[src/rtl/fir_coeff_load_ctrl.sv]
// fir_coeff_load_ctrl: host coefficient SRAM arbitration and sequential load into the FIR coefficient bank
module fir_coeff_load_ctrl #(
  parameter int NUM_TAPS = 33,
  parameter int DATA_W = 16
) (
  input  logic              iClk_12M,
  input  logic              iRst,
  input  logic              iCoeffiUpdateFlag,
  input  logic              iCsnRam,
  input  logic              iWrnRam,
  input  logic [5:0]        iAddrRam,
  input  logic [DATA_W-1:0] iWrDtRam,
  input  logic [DATA_W-1:0] iRdDtRam,
  output logic              oCsnRam,
  output logic              oWrnRam,
  output logic [5:0]        oAddrRam,
  output logic [DATA_W-1:0] oWrDtRam,
  output logic              oCoeffLd,
  output logic [5:0]        oCoeffIdx,
  output logic [DATA_W-1:0] oCoeffDt,
  output logic              oEnAcc,
  output logic              oBusy,
  output logic              oErr
);
  typedef enum logic [1:0] {IDLE, HOSTWR, LOAD, RUN} state_t;
  localparam logic [6:0] NTAPS = 7'(NUM_TAPS);
  localparam logic [5:0] LAST = 6'(NUM_TAPS - 1);
  state_t state;
  logic csnR, coeffLd, enAcc, busy, err, hostWr, badAddr;
  logic [5:0] addrR, coeffIdx;
  logic [DATA_W-1:0] dtQ;
  assign hostWr = state == HOSTWR;
  assign badAddr = {1'b0, iAddrRam} >= NTAPS;
  assign oCsnRam = hostWr ? (iCsnRam | badAddr) : csnR;
  assign oWrnRam = hostWr ? iWrnRam : 1'b1;
  assign oAddrRam = hostWr ? iAddrRam : addrR;
  assign oWrDtRam = hostWr ? iWrDtRam : '0;
  // read data arrives during the strobe cycle, so it is passed straight through and latched for holding
  assign oCoeffLd = coeffLd;
  assign oCoeffIdx = coeffIdx;
  assign oCoeffDt = coeffLd ? iRdDtRam : dtQ;
  assign oEnAcc = enAcc;
  assign oBusy = busy;
  assign oErr = err;
  always_ff @(posedge iClk_12M or posedge iRst)
    if (iRst) begin
      state <= IDLE;
      csnR <= 1'b1;
      addrR <= '0;
      coeffLd <= 1'b0;
      coeffIdx <= '0;
      dtQ <= '0;
      enAcc <= 1'b0;
      busy <= 1'b0;
      err <= 1'b0;
    end else case (state)
      IDLE: if (iCoeffiUpdateFlag) begin
        state <= HOSTWR;
        busy <= 1'b1;
        err <= 1'b0;
      end
      HOSTWR: begin
        if (badAddr && !iCsnRam) err <= 1'b1;
        if (!iCoeffiUpdateFlag) begin
          state <= LOAD;
          csnR <= 1'b0;
          addrR <= '0;
        end
      end
      LOAD: begin
        coeffLd <= !csnR;
        if (coeffLd) dtQ <= iRdDtRam;
        // csnR high inside LOAD marks the final strobe cycle with no read outstanding
        if (!csnR) begin
          coeffIdx <= addrR;
          csnR <= addrR == LAST;
          addrR <= addrR == LAST ? 6'd0 : addrR + 6'd1;
        end else begin
          state <= iCoeffiUpdateFlag ? HOSTWR : RUN;
          enAcc <= !iCoeffiUpdateFlag;
          busy <= iCoeffiUpdateFlag;
          if (iCoeffiUpdateFlag) err <= 1'b0;
        end
      end
      RUN: if (iCoeffiUpdateFlag) begin
        state <= HOSTWR;
        enAcc <= 1'b0;
        busy <= 1'b1;
        err <= 1'b0;
      end
    endcase
endmodule

[config.mk]
export PLATFORM = asap7
export DESIGN_NAME = fir_coeff_load_ctrl
export DESIGN_NICKNAME = d
export VERILOG_FILES = /design/src/rtl/fir_coeff_load_ctrl.sv
export SDC_FILE = /design/constraint.sdc
export NUM_CORES = 1
export LEC_CHECK = 0
export ABC_CLOCK_PERIOD_IN_PS = 400
export BUFFER_PORTS_ARGS = -buffer_cell BUFx4_ASAP7_75t_R
export CAP_MARGIN = 20
export CORE_MARGIN = 0.5
export CORE_UTILIZATION = 55
export CORNER = BC
export CTS_BUF_LIST = BUFx8_ASAP7_75t_R BUFx16f_ASAP7_75t_R
export DETAILED_ROUTE_END_ITERATION = 6
export PLACE_DENSITY = 0.88
export SLEW_MARGIN = 20
export SYNTH_ARGS = -nofsm -noshare
export SYNTH_HDL_FRONTEND = slang
export SYNTH_SLANG_ARGS = --single-unit
[constraint.sdc]
# times in ps, capacitances in fF
create_clock -name iClk_12M -period 400 [get_ports iClk_12M]
set_clock_uncertainty 10 [all_clocks]
set_input_delay 80 -clock iClk_12M [delete_from_list [all_inputs] [get_ports iClk_12M]]
set_output_delay 80 -clock iClk_12M [all_outputs]
set_load 1 [all_outputs]
# Yosys cells after proc, flatten, opt, wreduce, memory -nomap -nowiden
# Cells that the tools add are included.
[word_totals]
regBits = 35
out_inout_bits = 50
wordCells = 66
[classes]
add_sub_neg = 1
magnitude_cmp = 1
eq_ne = 10
n_mux = 27
bitwise_logic = 2
reduce_logical = 16
[ops]
columns = ["op", "n"]
rows = [
  ["$mux 16", 2],
  ["$mux 6", 4],
  ["$pmux 6 s2", 1],
  ["$reduce_and 3->1", 4],
  ["$mux 1", 11],
  ["$mux 2", 4],
  ["$ne 2x2->1 const B", 4],
  ["$add 6x1->6 const B", 1],
  ["$eq 6x6->1 const B", 1],
  ["$ge 6x6->1 const B", 1],
  ["$pmux 1 s2", 3],
  ["$pmux 2 s3", 1],
  ["$reduce_and 2->1", 3],
  ["$reduce_bool 2->1", 3],
  ["$eq 2x2->1 const B", 2],
  ["$ne 2x1->1 const B", 2],
  ["$logic_not 1->1", 3],
  ["$pmux 1 s3", 1],
  ["$eq 2x1->1 const B", 1],
  ["$logic_not 2->1", 1],
  ["$reduce_or 2->1", 1],
  ["$logic_and 1x1->1", 1],
  ["$not 1->1", 1],
  ["$or 1x1->1", 1],
]

# Depth between registers and ports, before layout
# Gate-level depths: netlist (run 1).
[logic_depth]
depth_word = 4
ltp_mapped = 5

# Worst setup path after synthesis (run 1)
# OpenSTA, ideal clock, no wires.
[synth_timing]
kind = "input to output"
startpoint = "input port iAddrRam[0]"
endpoint = "output port oCsnRam"
arrival_ps = 135.2
required_time_ps = 310.0
path_slack_ps = 174.8
path_stages = 3
path_buffers = 0
cell_sequence = "OR5x1 > NAND2x1 > AOI22x1"
[synth_via]
elab_chain_cells = 3
[synth_lines]
columns = ["element", "line", "text"]
rows = [
  ["start: declaration", "11", "input logic [5:0] iAddrRam,"],
  ["$ge 6x6->1", "33", "assign badAddr = {1'b0, iAddrRam} >= NTAPS;"],
  ["$or 1x1->1", "34", "assign oCsnRam = hostWr ? (iCsnRam | badAddr) : csnR;"],
  ["$mux 1", "34", ""],
  ["end: declaration", "14", "output logic oCsnRam,"],
]
# Every way passes these cells.

# Worst setup path in the final report (run 1)
[layout_timing]
startpoint = "register state[1]"
endpoint = "output port oAddrRam[1]"
[layout_via]
elab_chain_cells = 2
[layout_lines]
columns = ["element", "line", "text"]
rows = [
  ["start: declaration", "28", "state_t state;"],
  ["start signal: assignment", "79", "state <= iCoeffiUpdateFlag ? HOSTWR : RUN;"],
  ["$eq 2x1->1", "32", "assign hostWr = state == HOSTWR;"],
  ["$mux 6", "36", "assign oAddrRam = hostWr ? iAddrRam : addrR;"],
  ["end: declaration", "16", "output logic [5:0] oAddrRam,"],
]
# Every way passes these cells.

==> results of run 1 <==
## kinds of logic after synthesis
family | after synthesis
AOI/OAI and AO/OA | 85
other | 1
DFF | 35
and+or+nand+nor | 73
buffers and inverters | 54
## worst min-delay path by stage
stage | to | slack, ps | cells after the start
after detailed placement | oCoeffIdx[5] | 30 | 1
after global routing | oCoeffIdx[5] | 31 | 1
after floorplan | oCoeffIdx[5] | 28 | 1
after CTS | oCoeffIdx[5] | 30 | 1
after global placement | oCoeffIdx[5] | 29 | 1
final | oCoeffIdx[5] | 30 | 1
## metal layers
metal | up-vias | GRT usage [%] | share of wire (%)
M1 | 1037 | - | -
M2 | 1418 | 23.9 | 34
M3 | 224 | 22.9 | 48
M4 | 36 | 6.65 | 15
M5 | 0 | 3.45 | 3.0
M6 | 0 | 0 | 0
M7 | - | 0 | 0
## stage by stage
step	std cells	instance area, µm²	setup slack [ps]	util, %
6_report	421	44.0	86.2	80.4
3_3_place_gp	414	42.9	132	78.4
4_1_cts	421	44.0	87.1	80.4
2_1_floorplan	282	33.0	175	-
3_5_place_dp	414	42.9	128	78.4
5_1_grt	421	44.0	80.4	80.4
## power by group through the flow
stage               combinational [µW]  clock, µW  sequential, µW
floorplan                          359          0             230
finish                             462        113             239
global route                       480        117             242
CTS                                461        114             240
detailed placement                 459          0             242
global placement                   456          0             241
## synth_stat cells (2+ instances only)
cell,number,area share (%)
AND3x1,26,7.2
AND2x2,20,5.5
INVx2,2,0.37
NAND2x1,6,1.7
OR3x1,8,2.2
OAI21x1,2,0.74
NOR2x1,2,0.55
AOI22x1,2,0.92
OA21x2,26,8.4
AO21x1,45,12
BUFx2,11,2.5
AO32x1,3,1.1
INVx1,35,4.9
DFFASRHQNx1,35,42
OA211x2,2,0.74
OR5x1,2,0.74
AND2x4,2,0.92
BUFx3,5,1.4
## state kept, by name (all words and copies together) (netlist names)
signal / count
oBusy: 1
oCoeffLd: 1
oCoeffIdx: 6
dtQ: 16
csnR: 1
oErr: 1
oEnAcc: 1
addrR: 6
state: 2
## layout by cell type, fill, tap and decap left out, drive strengths merged
| cell type | synthesis | layout |
|---|---|---|
| AND5 | 1 | 1 |
| OAI22 | 1 | 1 |
| BUF | 17 | 101 |
| OAI21 | 2 | 2 |
| AOI221 | 1 | 1 |
| AND3 | 26 | 26 |
| AO32 | 3 | 3 |
| OR3 | 10 | 10 |
| OR2 | 2 | 2 |
| OA211 | 2 | 2 |
| AO21 | 45 | 45 |
| AND4 | 1 | 1 |
| OA22 | 1 | 1 |
| AND2 | 22 | 22 |
| NAND2 | 7 | 7 |
| OA21 | 26 | 26 |
| AO22 | 1 | 1 |
| AOI22 | 2 | 2 |
| TIEHI | 1 | 35 |
| INV | 37 | 38 |
| OR5 | 2 | 2 |
| NOR2 | 2 | 2 |
| AOI21 | 1 | 1 |
| DFFASRHQN | 35 | 35 |
## worst max-delay path: stages (launching register included)
cell and delay [ps]:
DFFASRHQNx1 67, INVx2 46, OR3x1 33, OA21x2 13
BUFx4 18
## final cells by class
cell class	count	share of cell area [%]
Tap cell	54	3.58
Sequential cell	35	30.2
Inverter	37	3.75
Clock buffer	6	2.39
Clock inverter	1	0.133
Tie cell	35	3.48
Multi-Input combinational cell	158	34.6
Timing Repair Buffer	95	21.9
==> impl_metrics.csv, run 1 <==
group,metric,value,unit
power_and_ir_drop,seq_power_share,29.3,%
power_and_ir_drop,p_int,524,µW
sta,fin_crit_sh,78.4,%
yosys,postSynthCellCount,248,
grt,track_usage,11.6,%
sta,max_freq,3.19,GHz
floorplanning,dieArea,73.5,µm²
sta,setup_tns,0,ps
worst_setup_path,worstRegToRegCells,3,
sta,timing.final.crit_period,314,ps
yosys,synthArstFlopShare,100,%
grt,grt_remaining_overflow,0,
cts,clkSinkCount,35,
power_and_ir_drop,vdd_ir_drop_max,4.03,mV
yosys,ys_ff_latch,35,
worst_setup_path,arrival,224,ps
sta,hold_viol,0,
finish,seqCellArea,13.3,µm²
power_and_ir_drop,p_comb_share,56.7,%
detailed_routing,ant_nets,0,
grt,grt_pass1_wl,1130,µm
yosys,avgSynthCellArea,0.127,µm²
sta,worstMarginPinSlew,151,ps
sta,setup_viol,0,
placed_design,dp_hpwl,498,µm
yosys,synthXorXnorAreaFrac,0,%
floorplanning,ioPinCount,93,
cts,cts_hold_buf,0,
cts,cts.path.max_buffers,2,
grt,grt_max_degree,32,
worst_setup_path,path_class,"reg -> out",
floorplanning,die_h,8.57,µm
cts,cts_resized,0,
yosys,yosysWarnings,1,
sta,rsz0062_at_grt,"no",
detailed_routing,via_count,2715,
detailed_routing,m2Wirelength,227,µm
worst_setup_path,reg2reg_slack,161,ps
power_and_ir_drop,clkPwrFrac,13.9,%
detailed_routing,wl_m3,320,µm
sta,maxSlewHeadroom,52.7,%
finish,drive_gt1_share,43.9,%
floorplanning,start_util,57.7,%
worst_setup_path,crit_end,"oAddrRam[1]",
cts,numCtsBuffers,5,
worst_setup_path,r2r_start,"state[1]",
detailed_routing,wl_per_cell,1.59,µm
yosys,synth_comb_area_leader,"compound AO/OA/AOI/OAI gates",
yosys,ys_seq_area_share,42.1,%
grt,grt_pass1_vias,2662,
power_and_ir_drop,p_sw_share,35.7,%
worst_setup_path,startpoint,"state[1]",
power_and_ir_drop,p_sw,291,µW
floorplanning,core,54.7,µm²
floorplanning,chipWidth,8.57,µm
finish,insertedDiodeCount,0,
cts,cts_htree_levels,2,
detailed_routing,dr_wl_m4,99,µm
floorplanning,row_count,27,
power_and_ir_drop,p_total,815,µW
worst_setup_path,cp.required,310,ps
cts,clk_pin_slew,11,ps
yosys,synth_compound_area_share,26.8,%
yosys,synth.distinct_cells,32,
flow_run,max-cap-violations,0,
worst_setup_path,r2r_end,"dtQ[10]",
cts,root_buffer,"BUFx8",
detailed_routing,drt_iter0_markers,36,
status,outcome,"finished, final reports clean",
placed_design,port_buffers,92,
yosys,yosys.area_share.simple,21.4,%
cts,cts_setup_buffers,0,
finish,multi_input_area,15.2,µm²
finish,fill_cells,275,
yosys,syn_area,31.6,µm²
yosys,synth_fa_ha_area_share,0,%
detailed_routing,first_pass_iters,4,
sta,slew_violations,0,
detailed_routing,drc,0,
min_path,min_from,"oCoeffIdx[5]",
power_and_ir_drop,power_density,18500,nW/µm²
worst_setup_path,startpoint_type,"flip-flop",
power_and_ir_drop,leakage,0.0244,µW
cts,clk_latency,36,ps
cts,cts_tree,"done",
yosys,ys.flop_type,"DFFASRHQNx1",
detailed_routing,viasPerCell,6.45,
detailed_routing,wirelength,668,µm
sta,holdWs,29.7,ps
finish,nets,410,
placed_design,gp_congestion,0.575,
worst_setup_path,end_kind,"output pin",
finish,areaGrowthSynthToFinish,39.4,%
worst_setup_path,crit_path_max_fanout,31,
min_path,hold_path.class,"reg -> reg",
Power figures use the tool's default switching activity.
==> run 2, diff against run 1 <==
--- a/config.mk
+++ b/config.mk
@@ -5,15 +5,16 @@
 export SDC_FILE = /design/constraint.sdc
 export NUM_CORES = 1
 export LEC_CHECK = 0
-export ABC_CLOCK_PERIOD_IN_PS = 400
+export ABC_AREA = 1
+export ABC_CLOCK_PERIOD_IN_PS = 280
 export BUFFER_PORTS_ARGS = -buffer_cell BUFx4_ASAP7_75t_R
 export CAP_MARGIN = 20
 export CORE_MARGIN = 0.5
-export CORE_UTILIZATION = 55
+export CORE_UTILIZATION = 46
 export CORNER = BC
 export CTS_BUF_LIST = BUFx8_ASAP7_75t_R BUFx16f_ASAP7_75t_R
 export DETAILED_ROUTE_END_ITERATION = 6
-export PLACE_DENSITY = 0.88
+export PLACE_DENSITY = 0.78
 export SLEW_MARGIN = 20
 export SYNTH_ARGS = -nofsm -noshare
 export SYNTH_HDL_FRONTEND = slang
==> constraint.sdc (replaced) <==
# times in ps, capacitances in fF
create_clock -name iClk_12M -period 280 [get_ports iClk_12M]
set_clock_uncertainty 10 [all_clocks]
set_input_delay 56 -clock iClk_12M [delete_from_list [all_inputs] [get_ports iClk_12M]]
set_output_delay 56 -clock iClk_12M [all_outputs]
set_load 1 [all_outputs]
==> impl_metrics.csv, run 2 <==
group,metric,value,unit
status,outcome,"finished, final reports clean",
finish,areaGrowthSynthToFinish,39.7,%
sta,setup_viol,0,
worst_setup_path,end_kind,"output pin",
cts,cts_resized,0,
sta,slew_violations,0,
yosys,synthXorXnorAreaFrac,0,%
placed_design,dp_hpwl,465,µm
yosys,synth_top_area_cell,"DFFASRHQNx1",
yosys,synthTopCellsByArea,"DFFASRHQNx1, NOR2x1, AO21x1",
finish,nets,412,
worst_setup_path,crit_path_max_fanout,9,
yosys,postSynthCellCount,249,
sta,fin_crit_sh,94.8,%
yosys,synthTopCellsByCount,"NOR2x1, AO21x1, INVx1",
yosys,syn_area,31.6,µm²
worst_setup_path,startpoint_type,"flip-flop",
sta,hold_viol,0,
grt,grt_pass1_vias,2390,
yosys,yosysWarnings,1,
yosys,ys_ff_latch,35,
power_and_ir_drop,power_density,27300,nW/µm²
detailed_routing,ant_nets,0,
cts,cts_tree,"done",
finish,fill_cells,389,
worst_setup_path,arrival,199,ps
sta,max_freq,3.77,GHz
floorplanning,ioPinCount,93,
yosys,yosys.area_share.simple,26.2,%
yosys,ys.flop_type,"DFFASRHQNx1",
finish,multi_input_area,14.7,µm²
cts,cts_htree_levels,2,
yosys,synthMostInstantiatedCell,"NOR2x1",
sta,worstMarginPinSlew,80.9,ps
worst_setup_path,worstRegToRegCells,7,
cts,root_buffer,"BUFx8",
worst_setup_path,path_delay_family,"buffers and inverters",
cts,cts_hold_buf,0,
yosys,ys_seq_area_share,42.0,%
floorplanning,dieArea,86.2,µm²
yosys,synth_comb_area_leader,"simple AND/OR/NAND/NOR gates",
finish,regMostFlops,"dtQ",
cts,cts.path.max_buffers,2,
cts,clk_pin_slew,11,ps
worst_setup_path,path_class,"reg -> out",
placed_design,pre_cts_ws,51.8,ps
detailed_routing,m2Wirelength,223,µm
finish,insertedDiodeCount,0,
worst_setup_path,critical_path_buf_inv_count,3,
cts,clk_latency,35,ps
detailed_routing,drc,0,
detailed_routing,via_count,2432,
power_and_ir_drop,p_total,1200,µW
power_and_ir_drop,vdd_ir_drop_max,9.18,mV
detailed_routing,viasPerCell,5.67,
grt,grt_max_degree,36,
finish,largest_register_ffs,16,
worst_setup_path,r2r_end,"addrR[0]",
yosys,avgSynthCellArea,0.127,µm²
yosys,synth_compound_area_share,20.5,%
detailed_routing,drt_iter0_markers,86,
yosys,synth.distinct_cells,27,
worst_setup_path,cpMaxStageDelayCell,"DFFASRHQNx1",
yosys,synth_top_area_share,42.0,%
sta,rsz0062_at_grt,"no",
cts,numCtsBuffers,5,
flow_run,max-cap-violations,0,
sta,setup_tns,0,ps
finish,drive_gt1_share,30.9,%
cts,clkSinkCount,35,
worst_setup_path,max_stage_delay,48,ps
sta,holdWs,30.2,ps
sta,maxSlewHeadroom,74.7,%
min_path,hold_end,"oBusy",
worst_setup_path,r2r_start,"state[0]",
finish,layout_commonest_cell,"BUFx4",
worst_setup_path,crit_chain,"INVx3 -> NAND2x1 -> INVx1 -> NOR2x1 -> AO21x1 -> BUFx4",
min_path,hold_path.class,"reg -> reg",
finish,final_cell_mix,"BUFx4, NOR2x1, AO21x1, INVx1",
floorplanning,row_count,30,
placed_design,gp_congestion,0.538,
grt,track_usage,9.00,%
floorplanning,core,66.5,µm²
min_path,whs_path_depth,1,
worst_setup_path,cp.required,214,ps
detailed_routing,wirelength,599,µm
min_path,min_from,"oBusy",
placed_design,port_buffers,92,
worst_setup_path,reg2reg_slack,43,ps
sta,layout_setup_ws,14.6,ps
detailed_routing,first_pass_iters,2,
finish,seqCellArea,13.3,µm²
floorplanning,start_util,47.5,%
detailed_routing,dr_wl_m4,75,µm
yosys,synth_fa_ha_area_share,0,%
grt,grt_pass1_wl,1030,µm
power_and_ir_drop,leakage,0.0226,µW
placed_design,post_dp_cell_area,43.0,µm²
detailed_routing,wl_per_cell,1.40,µm
detailed_routing,wl_m3,276,µm
sta,timing.final.crit_period,265,ps
grt,grt_remaining_overflow,0,
cts,cts_setup_buffers,0,
finish,fin_area,44.1,µm²
floorplanning,chipWidth,9.29,µm
floorplanning,die_h,9.29,µm
yosys,synthArstFlopShare,100,%
-- run 2: cell count changes after synthesis, sizes merged, moves of 5 or more --
| cell | before | now |
|---|---|---|
| AND2 | 22 | 0 |
| AND3 | 26 | 19 |
| AOI21 | 1 | 6 |
| NAND2 | 7 | 12 |
| NOR2 | 2 | 48 |
| OA21 | 26 | 2 |
| OR3 | 10 | 0 |
-- run 2: per-layer routing --
metal  vias to the layer above  track usage (%)  share of wire, %
M1                         990                -                 -
M2                        1242             19.9                37
M3                         157             17.1                46
M4                          43             4.69                13
M5                           0             2.66               3.8
M6                           0                0                 0
M7                           -                0                 0
-- run 2: logic make-up after synthesis --
group,Yosys count
AND/OR/NAND/NOR,88
other,1
AO/OA/AOI/OAI,66
buffers and inverters,59
flip-flops,35
-- run 2: worst max path at each step --
stage          slack, ps          end     start  cells past startpoint
5_1_grt                9  oAddrRam[0]  state[0]                      6
3_3_place_gp          57     addrR[3]  state[0]                      7
6_report              15  oAddrRam[1]  state[0]                      6
2_1_floorplan         73  oAddrRam[0]  state[0]                      5
3_5_place_dp          52     addrR[3]  state[0]                      7
4_1_cts               15  oAddrRam[1]  state[0]                      6
-- run 2: worst register-to-register path, stage delays in order (launching register included) --
cell and delay (ps):
DFFASRHQNx1 48, INVx3 9, BUFx3 28, NOR2x2 40, INVx2 20, AOI21x1 32, OR2x2 31, OAI21x1 6
-- run 2: power by group --
group          internal (µW)  total, µW  switching [µW]  leakage (µW)
logic                    378        737             359        0.0178
registers                252        305            53.7       0.00383
clock network           97.8        161            63.1      0.000946
-- run 2: area by class of cell --
class	count	share of cell area [%]
clock buffers	6	2.38
clock inverters	1	0.132
inverters	41	4.17
multi-input cells	154	33.4
flip-flops and latches	35	30.1
well taps	60	3.97
tie cells	35	3.47
repair buffers	97	22.4
-- run 2: per-stage QoR --
stage / cells / util, %
floorplan: 283 / -
global placement: 422 / 64.7
detailed placement: 422 / 64.7
CTS: 429 / 66.3
global route: 429 / 66.3
finish: 429 / 66.3
==> run 3, diff against run 2 <==
--- a/config.mk
+++ b/config.mk
@@ -9,7 +9,8 @@
 export ABC_CLOCK_PERIOD_IN_PS = 280
 export BUFFER_PORTS_ARGS = -buffer_cell BUFx4_ASAP7_75t_R
 export CAP_MARGIN = 20
-export CORE_MARGIN = 0.5
+export CORE_ASPECT_RATIO = 1.2
+export CORE_MARGIN = 0.75
 export CORE_UTILIZATION = 46
 export CORNER = BC
 export CTS_BUF_LIST = BUFx8_ASAP7_75t_R BUFx16f_ASAP7_75t_R
==> impl_metrics.csv, run 3 (synthesis results as in run 2) <==
group,metric,value,unit
detailed_routing,wirelength,622,µm
grt,grt_pass1_wl,1050,µm
detailed_routing,wl_per_cell,1.43,µm
floorplanning,die_h,10.6,µm
sta,slew_violations,0,
floorplanning,chipWidth,9.06,µm
power_and_ir_drop,p_sw,473,µW
finish,final_cell_mix,"BUFx4, NOR2x1, AO21x1, INVx1",
cts,cts_setup_buffers,0,
sta,hold_viol,0,
grt,grt_remaining_overflow,0,
power_and_ir_drop,power_density,26900,nW/µm²
worst_setup_path,arrival,189,ps
power_and_ir_drop,p_comb_share,62.0,%
sta,fin_crit_sh,91.0,%
detailed_routing,drc,0,
cts,clkSinkCount,35,
detailed_routing,first_pass_iters,2,
detailed_routing,ant_nets,0,
cts,cts_hold_buf,0,
cts,numCtsBuffers,5,
placed_design,dp_hpwl,488,µm
placed_design,port_buffers,92,
finish,fin_cells,435,
sta,setup_tns,0,ps
worst_setup_path,crit_chain,"BUFx6f -> NOR2x1 -> AO21x1 -> INVx1 -> BUFx4",
detailed_routing,viasPerCell,5.69,
power_and_ir_drop,p_sw_share,39.8,%
cts,cts_tree,"done",
placed_design,post-place-cells,429,
sta,max_freq,3.92,GHz
cts,clk_pin_slew,11,ps
grt,track_usage,8.44,%
finish,drive_gt1_share,30.6,%
worst_setup_path,end_kind,"output pin",
cts,cts_resized,0,
detailed_routing,drt_iter0_markers,25,
power_and_ir_drop,vdd_ir_drop_max,6.03,mV
floorplanning,dieArea,95.9,µm²
sta,worstMarginPinSlew,77.9,ps
finish,nets,413,
worst_setup_path,max_stage_delay,60,ps
finish,areaGrowthSynthToFinish,39.9,%
floorplanning,ioPinCount,93,
grt,grt_pass1_vias,2437,
floorplanning,core,66.9,µm²
cts,cts.path.max_buffers,2,
finish,largest_register_ffs,16,
finish,regMostFlops,"dtQ",
worst_setup_path,cpMaxStageDelayCell,"DFFASRHQNx1",
worst_setup_path,startpoint_type,"flip-flop",
sta,rsz0062_at_grt,"no",
cts,cts_htree_levels,2,
grt,grt_max_degree,34,
sta,maxSlewHeadroom,75.7,%
floorplanning,row_count,33,
finish,layout_commonest_cell,"BUFx4",
worst_setup_path,path_class,"reg -> out",
worst_setup_path,crit_path_max_fanout,28,
power_and_ir_drop,leakage,0.0225,µW
worst_setup_path,cp.required,214,ps
worst_setup_path,critical_path_buf_inv_count,3,
placed_design,gp_congestion,0.525,
sta,timing.final.crit_period,255,ps
min_path,hold_path.class,"in -> async",
power_and_ir_drop,clkPwrFrac,11.9,%
power_and_ir_drop,p_int,716,µW
detailed_routing,via_count,2475,
floorplanning,start_util,47.2,%
cts,root_buffer,"BUFx8",
power_and_ir_drop,seq_power_share,26.2,%
flow_run,max-cap-violations,0,
status,outcome,"finished, final reports clean",
cts,clk_latency,36,ps
worst_setup_path,path_delay_family,"flip-flops",
sta,setup_viol,0,
finish,insertedDiodeCount,0,
==> run 3: changes by cell type in the layout (fill, tap and decap cells not counted) <==
cell,before,now
INVx2,2,1
BUFx8,6,5
INVx1,39,40
BUFx3,4,5
==> run 3: layout make-up <==
cell class	count	area, µm²
fill	399	22.7
multi-input combinational	154	14.7
sequential	35	13.3
timing repair buffer	98	9.97
tap	66	1.92
inverter	41	1.84
tie	35	1.53
clock buffer	5	0.875
clock inverter	1	0.0437
==> run 3: power by group through the flow <==
stage                     sequential (µW)  clock, µW  combinational (µW)
after floorplan                       290          0                 547
after global placement                314          0                 733
after detailed placement              315          0                 739
after CTS                             312        142                 742
after global routing                  316        149                 774
final                                 311        141                 737
==> run 3: path summary, 6_finish.rpt <==
path	start	end	slack, ps	cells after the start
worst max-delay path	oCoeffLd	oCoeffDt[2]	25	5
worst min-delay path	iRst	oBusy	25	2
worst max register to register	state[0]	addrR[0]	62	7
worst min register to register	oBusy	oBusy	31	1
max in group asynchronous	iRst	dtQ[7]	179	3
min in group iClk_12M	oBusy	oBusy	31	1
==> run 3: routing by layer <==
metal	global-route usage, %	wire [µm]	vias up
M4	4.90	86	44
M1	-	-	991
M2	16.7	204	1274
M7	0	0	-
M5	2.86	27	0
M3	17.0	303	166
M6	0	0	0
==> run 3: through the flow <==
| step | hold slack, ps | total power (µW) | cell area [µm²] | utilization [%] | setup slack [ps] |
|---|---|---|---|---|---|
| floorplan | 28.2 | 837 | 33.1 | - | 72.9 |
| global placement | 29.9 | 1050 | 43.3 | 64.7 | 65.7 |
| detailed placement | 30.0 | 1050 | 43.3 | 64.7 | 65.0 |
| CTS | 25.8 | 1200 | 44.2 | 66.1 | 27.7 |
| global route | 25.6 | 1240 | 44.2 | 66.1 | 20.3 |
| finish | 25.4 | 1190 | 44.2 | 66.1 | 25.1 |
